==> src/rtl/spi_burst_rx_if.sv <==
// Control, serial and result signals of the SPI burst receiver.
// The master side starts bursts and drives sck/miso; the slave side is the receiver.
interface spi_burst_rx_if #(
    parameter int DATA_W = 8
);
    logic              start;
    logic              abort;
    logic [7:0]        burst_len;
    logic              sck;
    logic              miso;
    logic [DATA_W-1:0] op_data;
    logic              op_flag;
    logic              busy;
    logic              done;

    modport master (
        output start, abort, burst_len, sck, miso,
        input  op_data, op_flag, busy, done
    );

    modport slave (
        input  start, abort, burst_len, sck, miso,
        output op_data, op_flag, busy, done
    );
endinterface

==> src/rtl/spi_burst_rx.sv <==
// SPI slave receiver: oversamples sck/miso on clk and assembles DATA_W-bit words
// for a burst of up to MAX_BURST words, strobing each word and the end of the burst.
module spi_burst_rx #(
    parameter int DATA_W    = 8,
    parameter int MAX_BURST = 148,
    parameter bit CPOL      = 1'b0,
    parameter bit CPHA      = 1'b0,
    parameter bit MSB_FIRST = 1'b1
) (
    input logic          clk,
    input logic          rst,
    spi_burst_rx_if.slave bus
);
    localparam int               CNT_W    = $clog2(DATA_W);
    localparam logic [CNT_W-1:0] LAST_BIT = CNT_W'(DATA_W - 1);
    localparam logic [7:0]       MAX_LEN  = 8'(MAX_BURST);

    localparam logic [0:0] IDLE = 1'b0;
    localparam logic [0:0] RECV = 1'b1;

    logic [0:0]        state;
    logic              sck_s1, sck_s2, sck_s3;
    logic              miso_s1, miso_s2;
    logic              lead_edge, trail_edge, sample;
    logic [DATA_W-1:0] shreg, shreg_nxt;
    logic [CNT_W-1:0]  bit_cnt;
    logic [7:0]        len, word_cnt;
    logic [DATA_W-1:0] op_data_r;
    logic              op_flag_r, done_r;

    // Sync flops start at the idle levels so leaving reset never looks like an edge.
    always_ff @(posedge clk) begin
        if (rst) begin
            sck_s1  <= CPOL;
            sck_s2  <= CPOL;
            sck_s3  <= CPOL;
            miso_s1 <= 1'b1;
            miso_s2 <= 1'b1;
        end else begin
            sck_s1  <= bus.sck;
            sck_s2  <= sck_s1;
            sck_s3  <= sck_s2;
            miso_s1 <= bus.miso;
            miso_s2 <= miso_s1;
        end
    end

    assign lead_edge  = (sck_s3 == CPOL) && (sck_s2 != CPOL);
    assign trail_edge = (sck_s3 != CPOL) && (sck_s2 == CPOL);
    assign sample     = CPHA ? trail_edge : lead_edge;

    always_comb begin
        shreg_nxt = shreg;
        if (MSB_FIRST)
            shreg_nxt = {shreg[DATA_W-2:0], miso_s2};
        else
            shreg_nxt = {miso_s2, shreg[DATA_W-1:1]};
    end

    always_ff @(posedge clk) begin
        if (rst) begin
            state     <= IDLE;
            len       <= 8'd0;
            bit_cnt   <= '0;
            word_cnt  <= 8'd0;
            shreg     <= '0;
            op_data_r <= '0;
            op_flag_r <= 1'b0;
            done_r    <= 1'b0;
        end else begin
            op_flag_r <= 1'b0;
            done_r    <= 1'b0;
            case (state)
                IDLE: begin
                    if (bus.start && (bus.burst_len != 8'd0)) begin
                        state    <= RECV;
                        len      <= (bus.burst_len > MAX_LEN) ? MAX_LEN : bus.burst_len;
                        bit_cnt  <= '0;
                        word_cnt <= 8'd0;
                        shreg    <= '0;
                    end
                end
                RECV: begin
                    // abort wins over any sample or completion in the same cycle
                    if (bus.abort) begin
                        state    <= IDLE;
                        bit_cnt  <= '0;
                        word_cnt <= 8'd0;
                        shreg    <= '0;
                    end else if (sample) begin
                        shreg <= shreg_nxt;
                        if (bit_cnt == LAST_BIT) begin
                            bit_cnt   <= '0;
                            op_data_r <= shreg_nxt;
                            op_flag_r <= 1'b1;
                            word_cnt  <= word_cnt + 8'd1;
                            if (word_cnt + 8'd1 == len) begin
                                done_r <= 1'b1;
                                state  <= IDLE;
                            end
                        end else begin
                            bit_cnt <= bit_cnt + CNT_W'(1);
                        end
                    end
                end
                default: state <= IDLE;
            endcase
        end
    end

    assign bus.op_data = op_data_r;
    assign bus.op_flag = op_flag_r;
    assign bus.done    = done_r;
    assign bus.busy    = (state == RECV);
endmodule

==> src/flat_wrapper.sv <==
// flat-port wrapper written by rule: the top's interface ports become plain ports
module spi_burst_rx_flat 
#(
    parameter int DATA_W    = 8,
    parameter int MAX_BURST = 148,
    parameter bit CPOL      = 1'b0,
    parameter bit CPHA      = 1'b0,
    parameter bit MSB_FIRST = 1'b1
)
  (clk, rst, bus_start, bus_abort, bus_burst_len, bus_sck, bus_miso, bus_op_data, bus_op_flag, bus_busy, bus_done);
  spi_burst_rx_if #(.DATA_W(DATA_W)) bus_i ();
  input logic clk;
  input logic rst;
  input wire logic [$bits(bus_i.start)-1:0] bus_start;
  input wire logic [$bits(bus_i.abort)-1:0] bus_abort;
  input wire logic [$bits(bus_i.burst_len)-1:0] bus_burst_len;
  input wire logic [$bits(bus_i.sck)-1:0] bus_sck;
  input wire logic [$bits(bus_i.miso)-1:0] bus_miso;
  output wire logic [$bits(bus_i.op_data)-1:0] bus_op_data;
  output wire logic [$bits(bus_i.op_flag)-1:0] bus_op_flag;
  output wire logic [$bits(bus_i.busy)-1:0] bus_busy;
  output wire logic [$bits(bus_i.done)-1:0] bus_done;
  assign bus_i.start = bus_start;
  assign bus_i.abort = bus_abort;
  assign bus_i.burst_len = bus_burst_len;
  assign bus_i.sck = bus_sck;
  assign bus_i.miso = bus_miso;
  assign bus_op_data = bus_i.op_data;
  assign bus_op_flag = bus_i.op_flag;
  assign bus_busy = bus_i.busy;
  assign bus_done = bus_i.done;
  spi_burst_rx #(.DATA_W(DATA_W), .MAX_BURST(MAX_BURST), .CPOL(CPOL), .CPHA(CPHA), .MSB_FIRST(MSB_FIRST)) u_core (.clk(clk), .rst(rst), .bus(bus_i));
endmodule
==> config.mk <==
export PLATFORM = asap7
export DESIGN_NAME = spi_burst_rx_flat
export DESIGN_NICKNAME = d
export VERILOG_FILES = /design/src/rtl/spi_burst_rx_if.sv /design/src/rtl/spi_burst_rx.sv /design/src/flat_wrapper.sv
export SDC_FILE = /design/constraint.sdc
export NUM_CORES = 1
export LEC_CHECK = 0
export BUFFER_PORTS_ARGS = -buffer_cell BUFx2_ASAP7_75t_R
export CAP_MARGIN = 20
export CORE_MARGIN = 0.75
export CORE_UTILIZATION = 30
export CORNER = TC
export DETAILED_ROUTE_END_ITERATION = 16
export GPL_TIMING_DRIVEN = 0
export PLACE_DENSITY = 0.54
export SLEW_MARGIN = 30
export SYNTH_ARGS = -nofsm -noshare
export SYNTH_HDL_FRONTEND = slang
export SYNTH_SLANG_ARGS = --single-unit
==> constraint.sdc <==
# times in ps, capacitances in fF
create_clock -name clk -period 280 [get_ports clk]
set_input_delay 28 -clock clk [delete_from_list [all_inputs] [get_ports clk]]
set_output_delay 28 -clock clk [all_outputs]
set_load 2 [all_outputs]
==> impl_metrics.yaml, run 1 <==
global_routing:
  grt_max_degree: 15
  global_route.usage.total_pct: 5.25
  grt_pass1_wl_um: 894
  grt_overflow: 0
  first_global_vias: 1935
logic_synthesis:
  synth_seq_cells: 42
  yosys.area.top_type: "DFFHQNx1_ASAP7_75t_R"
  synthDominantCellAreaShare_pct: 41.5
  post_synth_num_cell_types: 28
  syn_area_per_cell_um2: 0.128
  synthTopCellsByArea: "DFFHQNx1_ASAP7_75t_R 42%, NAND2x1_ASAP7_75t_R 6.2%, INVx1_ASAP7_75t_R 5.3%, OA21x2_ASAP7_75t_R 5.2%, OR3x1_ASAP7_75t_R 5.0%"
  number_of_warnings_printed_during_yosys_synthesis: 1
  synth.yosys.seq_area_share_pct: 41.5
  post_synth_inst_count: 230
  cell_area_synth_um2: 29.5
  synth.net_count: 244
cells_and_area:
  layout.cells.most_common: "BUFx2_ASAP7_75t_R"
  post-route-util_pct: 37.3
  layout.nets: 295
  insertedDiodeCount: 0
  drive_gt1_share_pct: 40.4
  num-fill-cells: 494
  most-common-layout-cells: "45 x BUFx2_ASAP7_75t_R, 41 x DFFHQNx1_ASAP7_75t_R, 36 x INVx1_ASAP7_75t_R"
  multi_input_comb_area_um2: 14.8
  seqCellArea_um2: 12.3
  area_growth_syn_to_layout_pct: 21.6
floorplan:
  area_of_the_die_um2: 130
  placement_rows: 36
  floorplan.die.width_um: 11.4
  initial_cell_density_of_the_core_pct: 30.7
  chip_height_um: 11.4
  fp.coreArea_um2: 96.1
  top_level_ports: 25
clocking:
  cts.clk_slew.worst_paths_ps: 43
  worstSkewPairLatency_ps: 57
  tritoncts: "built"
  cts-buffers-inserted: 5
  htree_levels: 2
  clock-root-buffer: "BUFx2_ASAP7_75t_R"
  clock_sinks: 42
  clock_tree.buffer_depth: 2
detailed_routing:
  drc: 0
  post_drt_via_cell_ratio: 5.78
  drt_pre_antenna_iters: 2
  first_iter_violations: 27
  routed_wl_um: 543
  ant_nets: 0
  drt-wirelength-per-cell_um: 1.53
  vias: 2046
hold_path:
  min-delay-path-class: "in2reg"
run:
  cap_viol_max_count: 0
setup_path:
  nature_of_the_critical_path_endpoint: "register"
  setup.reg_to_reg.worst_slack_ps: 3
  required_ps: 338
  critical-path-max-stage-delay_ps: 69
  path_cells: "OR4x1 -> BUFx6f -> OR4x1 -> XNOR2x1 -> OR5x1 -> OA31x2"
  maximum_fanout_count_along_the_critical_path: 5
  cp.buffers_inverters: 1
  timing.critical_path.from_type: "register"
  timing.critical_path.arrival_ps: 336
  setup.worst_path.class: "reg2reg"
  critical-path-top-delay-family: "simple AND/OR/NAND/NOR gates"
  crit_path_frequent_cell: "OR4x1_ASAP7_75t_R"
  critPathSlowestCell: "DFFHQNx2_ASAP7_75t_R"
pwr:
  vdd.ir_drop.worst_mv: 1.97
  leakagePower_uw: 0.0336
  power.density_nw_per_um2: 9030
sta:
  final_max_slew_viol_count: 0
  maxClockFrequency_ghz: 3.60
  layout_worst_path_cycle_share_pct: 99.1
  max_slew_margin_pct: 80.8
  grt_setup_unrepaired: "true"
  final_period_minus_worst_setup_slack_ps: 277
  setup_viol: 0
  holdWs_ps: 3.47
  skew_ps: 6.04
  worst-slew-pin-transition_ps: 61.3
  hold_viol: 0
outcome:
  outcome: "finished, final reports clean"
placed_design:
  dpl.hpwl_um: 378
  portBuffers: 23
  gpl.final_weighted_congestion: 0.527
-- registers in the layout (all words and copies together) (netlist names) --
register / cells
u_core.bit_cnt: 3
u_core.bus.busy: 1
u_core.bus.done: 1
u_core.bus.op_data: 8
u_core.bus.op_flag: 1
u_core.len: 8
u_core.miso_s1: 1
u_core.miso_s2: 1
u_core.sck_s1: 1
u_core.sck_s2: 1
u_core.sck_s3: 1
u_core.shreg: 7
u_core.word_cnt: 8
-- worst min-delay path: cells and delay by family --
kind | cells | cell delay, ps
buf+inv | 2 | 25
compound gates | 1 | 9
simple gates | 1 | 18
-- layer usage --
metal  vias to the layer above  wire length [um]  track usage [%]
M2                        1100               246             12.5
M4                          22                23             1.41
M6                           0                 0                0
M7                           -                 0                0
M3                          62               254             9.98
M5                           0                18             1.75
M1                         862                 -                -
-- path summary, 6_finish.rpt --
| path | start | endpoint | cells after the start |
|---|---|---|---|
| setup / recovery | u_core.word_cnt[1] | u_core.bus.busy | 6 |
| hold / removal | bus_burst_len[1] | u_core.len[1] | 4 |
| setup reg to reg | u_core.word_cnt[1] | u_core.bus.busy | 6 |
| hold reg to reg | u_core.miso_s1 | u_core.miso_s2 | 1 |
-- timing repair --
item / 4_1_cts / 5_1_grt
hold buffers: 7 / 2
endpoints found under the setup margin: 10 / 10
setup buffers: 10 / 3
pin swaps: 7 / 8
resized for setup: 1 / 4
gates cloned: 1 / 0
endpoints found under the hold margin: 6 / 2
-- power by group --
group          switching, uW  total [uW]  internal, uW
registers               3.73         186           182
clock network           65.2        88.9          23.8
logic                   24.1        48.8          24.7
total                   93.0         324           231
-- final cells by class --
class	instances	share of cell area, %
multi-input cells	140	41.4
flip-flops and latches	42	34.2
repair buffers	45	9.68
well taps	72	5.86
inverters	37	4.72
plain buffers	10	2.44
clock buffers	5	1.02
clock inverters	3	0.691
-- cell usage after synthesis --
library cell	n
NOR3x1_ASAP7_75t_R	1
OR2x2_ASAP7_75t_R	5
AO21x1_ASAP7_75t_R	8
OAI21x1_ASAP7_75t_R	7
AND2x2_ASAP7_75t_R	7
AOI21x1_ASAP7_75t_R	10
AO221x1_ASAP7_75t_R	1
OR5x1_ASAP7_75t_R	3
INVx2_ASAP7_75t_R	1
OA211x2_ASAP7_75t_R	11
NAND2x1_ASAP7_75t_R	21
BUFx6f_ASAP7_75t_R	1
OA31x2_ASAP7_75t_R	1
XNOR2x1_ASAP7_75t_R	1
OA21x2_ASAP7_75t_R	15
XOR2x2_ASAP7_75t_R	3
OAI22x1_ASAP7_75t_R	3
AO22x1_ASAP7_75t_R	1
INVx1_ASAP7_75t_R	36
OR3x1_ASAP7_75t_R	17
AND3x1_ASAP7_75t_R	4
OR4x1_ASAP7_75t_R	4
BUFx3_ASAP7_75t_R	3
XNOR2x2_ASAP7_75t_R	6
NOR2x1_ASAP7_75t_R	8
DFFHQNx1_ASAP7_75t_R	42
AO32x1_ASAP7_75t_R	2
BUFx2_ASAP7_75t_R	8
-- kinds of logic (layout without fill, tap and decap cells) --
logic type	after synthesis	after routing	synth area share (%)
XOR/XNOR	10	10	5.49
AND/OR/NAND/NOR	70	70	21.5
flip-flops	42	42	41.5
AO/OA/AOI/OAI	59	60	22.6
buffers and inverters	49	100	8.90
-- metrics by stage --
step	instances	setup WS (ps)	total power [uW]	cell area [um2]	TNS, ps
6_report	354	2.52	324	35.9	0
5_1_grt	354	-4.87	335	35.9	-7.90
4_1_cts	351	-13.4	324	35.6	-25.0
3_5_place_dp	325	-28.5	239	33.5	-273
3_3_place_gp	325	-28.2	239	33.5	-273
2_1_floorplan	230	-9.62	230	29.7	-17.9
No activity file was read; power rests on OpenSTA's default activity.
==> run 2: changes to the inputs <==
CORE_MARGIN = unset   (was 0.75)
PLACE_DENSITY = unset   (was 0.54)
==> run 2 against run 1 <==
Critical path depth did not move. Final area rose by 1.3%. Sequential share of layout area fell by 0.43 points. Clock power rose by 72%. Maximum frequency rose by 0.80%. Via count fell by 0.44%. Core utilization rose by 0.47 points. Sequential cell count did not move. Die area rose by 9.0%. Largest cell class unchanged. Largest power group unchanged.
==> impl_metrics.yaml, run 2 (synthesis gave the netlist of run 1 again) <==
outcome:
  outcome: "finished, final reports clean"
detailed_routing:
  drc: 0
  drt-wirelength-per-cell_um: 1.47
  drt_pre_antenna_iters: 3
  vias: 2037
  route.m3.wl_um: 236
  detailroute.wirelength.m4_um: 29
  first_iter_violations: 35
  detail_route.wirelength.m2_um: 232
  ant_nets: 0
  routed_wl_um: 515
  post_drt_via_cell_ratio: 5.80
setup_path:
  setup.reg_to_reg.worst_slack_ps: 5
  timing.critical_path.from_type: "register"
  critPathSlowestCell: "DFFHQNx2_ASAP7_75t_R"
  timing.critical_path.arrival_ps: 332
  required_ps: 337
  r2r.worst_path.cells: 6
  maximum_fanout_count_along_the_critical_path: 5
  worst_setup_path_startpoint: "u_core.word_cnt[1]"
  timing.rr.end: "u_core.bus.busy"
  nature_of_the_critical_path_endpoint: "register"
  critical-path-max-stage-delay_ps: 68
  worst_setup_path_endpoint: "u_core.bus.busy"
  cp.buffers_inverters: 1
  setup.worst_path.class: "reg2reg"
  critical-path-top-delay-family: "simple AND/OR/NAND/NOR gates"
  cp_num_cells: 6
  r2r_start: "u_core.word_cnt[1]"
  path_cells: "BUFx3 -> OR3x2 -> AND2x2 -> XNOR2x2 -> OR5x1 -> OA31x2"
placed_design:
  place_inst: 325
  portBuffers: 23
  pre_cts_slack_ps: -25.2
  dpl.hpwl_um: 377
  gpl.final_weighted_congestion: 0.520
  place_area_um2: 33.5
sta:
  max_slew_margin_pct: 80.4
  skew_ps: 5.95
  grt_setup_unrepaired: "true"
  final_max_slew_viol_count: 0
  worst-slew-pin-transition_ps: 62.6
  setup_slack_ps: 4.72
  setup_tns_ps: 0
  hold_viol: 0
  final_period_minus_worst_setup_slack_ps: 275
  maxClockFrequency_ghz: 3.63
  layout_worst_path_cycle_share_pct: 98.3
  setup_viol: 0
floorplan:
  top_level_ports: 25
  area_of_the_die_um2: 142
  floorplan.die.width_um: 11.9
  chip_height_um: 11.9
  initial_cell_density_of_the_core_pct: 30.7
  placement_rows: 36
  fp.coreArea_um2: 96.1
global_routing:
  grt_overflow: 0
  first_global_vias: 1881
  grt_max_degree: 15
  grt_pass1_wl_um: 855
  global_route.usage.total_pct: 4.72
clocking:
  clock_tree.buffer_depth: 2
  clock_sinks: 42
  cts-buffers-inserted: 5
  htree_levels: 2
  cts.clk_slew.worst_paths_ps: 41
  clock-root-buffer: "BUFx2_ASAP7_75t_R"
  worstSkewPairLatency_ps: 57
  tritoncts: "built"
cells_and_area:
  drive_gt1_share_pct: 40.1
  post-route-util_pct: 37.8
  post_layout_inst_area_um2: 36.3
  layout.nets: 292
  layout.cells.most_common: "BUFx2_ASAP7_75t_R"
  insertedDiodeCount: 0
  final_cell_count_no_fill: 351
  area_growth_syn_to_layout_pct: 23.1
  most-common-layout-cells: "45 x BUFx2_ASAP7_75t_R, 41 x DFFHQNx1_ASAP7_75t_R, 36 x INVx1_ASAP7_75t_R"
pwr:
  power.density_nw_per_um2: 10700
  vdd.ir_drop.worst_mv: 3.49
  leakagePower_uw: 0.0342
run:
  cap_viol_max_count: 0
hold_path:
  min-delay-path-class: "in2reg"
## run 2: cell types whose count changed in the layout (fill, tap and decap cells not counted)
cell,before,now
OR3x1_ASAP7_75t_R,17,16
BUFx3_ASAP7_75t_R,13,10
BUFx24_ASAP7_75t_R,0,2
OR3x2_ASAP7_75t_R,0,1
INVx5_ASAP7_75t_R,1,0
INVx3_ASAP7_75t_R,2,1
## run 2: where the power goes
group          switching [uW]  internal [uW]
Combinational            24.1           24.8
Sequential               3.85            182
Clock                    62.4           90.3
## run 2: worst min path at each step
stage | startpoint | cells after the start | endpoint
global placement | u_core.miso_s1 | 1 | u_core.miso_s2
finish | bus_burst_len[6] | 3 | u_core.len[6]
floorplan | bus_sck | 1 | u_core.sck_s1
detailed placement | u_core.miso_s1 | 1 | u_core.miso_s2
CTS | bus_burst_len[7] | 2 | u_core.len[7]
global route | bus_burst_len[6] | 3 | u_core.len[6]
## run 2: through the flow
step	hold slack, ps	power, uW
floorplan	34.0	230
global placement	46.8	239
detailed placement	46.3	239
CTS	0.625	388
global route	0.942	398
finish	5.36	388
## run 2: repair_timing
item,4_1_cts,5_1_grt
cloned,0,1
endpoints found under the hold margin,7,1
setup endpoints to repair,7,7
gates resized for setup,5,3
hold buffers,9,1
pin swaps,5,6
setup buffers,7,4
## run 2: layout make-up
cell class	instances	area, um2
clock buffer	7	1.24
inverter	37	1.69
multi-input combinational	140	14.9
sequential	42	12.3
clock inverter	1	0.0729
buffer	8	0.656
tap	72	2.10
timing repair buffer	44	3.43
fill	479	59.7
## run 2: tightest hold or removal path, stage by stage
cell	delay [ps]
BUFx2_ASAP7_75t_R	17
AND3x1_ASAP7_75t_R	15
OA21x2_ASAP7_75t_R	22
## run 2: layer usage
| layer | up-vias | GRT usage [%] | part of all wire (%) |
|---|---|---|---|
| M1 | 857 | - | - |
| M2 | 1095 | 11.0 | 45 |
| M3 | 66 | 8.86 | 46 |
| M4 | 19 | 1.50 | 5.6 |
| M5 | 0 | 1.74 | 3.3 |
| M6 | 0 | 0 | 0 |
| M7 | - | 0 | 0 |
==> run 3: changes to the inputs <==
CTS_BUF_LIST = BUFx16f_ASAP7_75t_R   (was unset)
==> run 3 against run 2 <==
Total power is 25% higher. Sequential cell count stayed put. First-iteration DRC count is 20% lower. Final area is 1.5% higher. Combinational power is 5.9% lower. Largest power group is now the clock network.
==> impl_metrics.yaml, run 3 (synthesis gave the netlist of run 1 again) <==
global_routing:
  grt_overflow: 0
  groute.layer.m4.usage_pct: 1.39
  global_route.peak_usage_layer: "M2"
  globalRoutem2Util_pct: 11.0
  grtUsagem3_pct: 8.83
  first_global_vias: 1849
  global_route.usage.total_pct: 4.66
  grt_max_degree: 15
  grt_pass1_wl_um: 848
setup_path:
  nature_of_the_critical_path_endpoint: "register"
  r2r_start: "u_core.word_cnt[3]"
  crit_path_frequent_cell: "OR4x1_ASAP7_75t_R"
  maximum_fanout_count_along_the_critical_path: 4
  required_ps: 315
  critical-path-max-stage-delay_ps: 63
  timing.critical_path.arrival_ps: 314
  path_cells: "OR4x1 -> BUFx6f -> OR4x1 -> XNOR2x1 -> OR5x1 -> OA31x2"
  setup.worst_path.class: "reg2reg"
  worst_setup_path_startpoint: "u_core.word_cnt[3]"
  timing.critical_path.from_type: "register"
  setup.reg_to_reg.worst_slack_ps: 0.8
  critPathSlowestCell: "DFFHQNx1_ASAP7_75t_R"
detailed_routing:
  routed_wl_um: 515
  drt-wirelength-per-cell_um: 1.49
  drt_pre_antenna_iters: 3
  vias: 2050
  first_iter_violations: 28
  drc: 0
  post_drt_via_cell_ratio: 5.94
  ant_nets: 0
placed_design:
  place_inst: 325
  portBuffers: 23
  pre_cts_slack_ps: -25.2
  place_area_um2: 33.5
  gpl.final_weighted_congestion: 0.520
  dpl.hpwl_um: 377
pwr:
  final_power_uw: 484
  vdd.ir_drop.worst_mv: 5.19
  leakagePower_uw: 0.0362
  power.density_nw_per_um2: 13100
sta:
  final_max_slew_viol_count: 0
  max_slew_margin_pct: 80.4
  layout_worst_path_cycle_share_pct: 99.7
  setup_viol: 0
  hold_viol: 0
  skew_ps: 2.50
  maxClockFrequency_ghz: 3.58
  worst-slew-pin-transition_ps: 62.6
  grt_setup_unrepaired: "true"
  final_period_minus_worst_setup_slack_ps: 279
  setup_slack_ps: 0.792
clocking:
  clock_sinks: 42
  htree_levels: 2
  tritoncts: "built"
  clock-root-buffer: "BUFx16f_ASAP7_75t_R"
  worstSkewPairLatency_ps: 40
  cts-buffers-inserted: 5
  clock_tree.buffer_depth: 2
  cts.clk_slew.worst_paths_ps: 12
  cts_hold_buffers: 0
cells_and_area:
  drive_gt1_share_pct: 38.8
  most-common-layout-cells: "41 x DFFHQNx1_ASAP7_75t_R, 36 x INVx1_ASAP7_75t_R, 30 x BUFx2_ASAP7_75t_R"
  area_growth_syn_to_layout_pct: 25.0
  layout.nets: 286
  layout.cells.most_common: "DFFHQNx1_ASAP7_75t_R"
  final_cell_count_no_fill: 345
  post_layout_inst_area_um2: 36.9
  insertedDiodeCount: 0
  post-route-util_pct: 38.4
hold_path:
  min-delay-path-class: "in2reg"
  hold_path.startpoint: "bus_sck"
outcome:
  outcome: "finished, final reports clean"
floorplan:
  fp.coreArea_um2: 96.1
  chip_height_um: 11.9
  initial_cell_density_of_the_core_pct: 30.7
  area_of_the_die_um2: 142
  top_level_ports: 25
  placement_rows: 36
  floorplan.die.width_um: 11.9
run:
  cap_viol_max_count: 0
run 3: changes by cell type in the layout (fill, tap and decap cells not counted), sizes merged:
cell   before  now
OAI21       8    7
BUF        59   54
run 3: final cells by class:
cell class                      count  area, um2
Buffer                             10      0.948
Tap cell                           72       2.10
Clock inverter                      1     0.0729
Inverter                           37       1.69
Clock buffer                        7       2.25
Fill cell                         479       59.2
Sequential cell                    42       12.3
Multi-Input combinational cell    139       14.6
Timing Repair Buffer               37       2.90
run 3: critical path, delay by kind of cell, from the launching register on:
kind / cells / cell delay [ps]
AND/OR/NAND/NOR: 3 / 135
buffers and inverters: 1 / 20
flip-flops: 1 / 63
AO/OA/AOI/OAI: 1 / 29
XOR/XNOR: 1 / 25
run 3: power breakdown:
part / switching, uW / total (uW) / internal [uW]
Sequential: 3.95 / 190 / 186
Combinational: 23.2 / 46.0 / 22.8
Clock: 75.1 / 248 / 173
run 3: worst paths after layout:
check / endpoint / cells after the start
setup / recovery: u_core.bus.busy / 6
hold / removal: u_core.sck_s1 / 2
setup reg to reg: u_core.bus.busy / 6
hold reg to reg: u_core.miso_s2 / 1
run 3: routing by layer:
metal | wire length [um] | up-vias | share of wire, %
M6 | 0 | 0 | 0
M2 | 219 | 1105 | 43
M4 | 35 | 18 | 6.8
M3 | 242 | 85 | 47
M1 | - | 842 | -
M5 | 17 | 0 | 3.3
M7 | 0 | - | 0
run 3: through the flow:
step                setup TNS [ps]  hold slack [ps]
finish                           0             7.17
global route                 -3.41             6.37
CTS                          -18.5             6.86
detailed placement            -213             46.3
global placement              -226             46.8
floorplan                    -17.9             34.0
run 3: repair_timing:
item,4_1_cts,5_1_grt
gates resized for setup,1,3
pin swaps,7,7
setup buffers,7,7
endpoints found under the setup margin,7,6
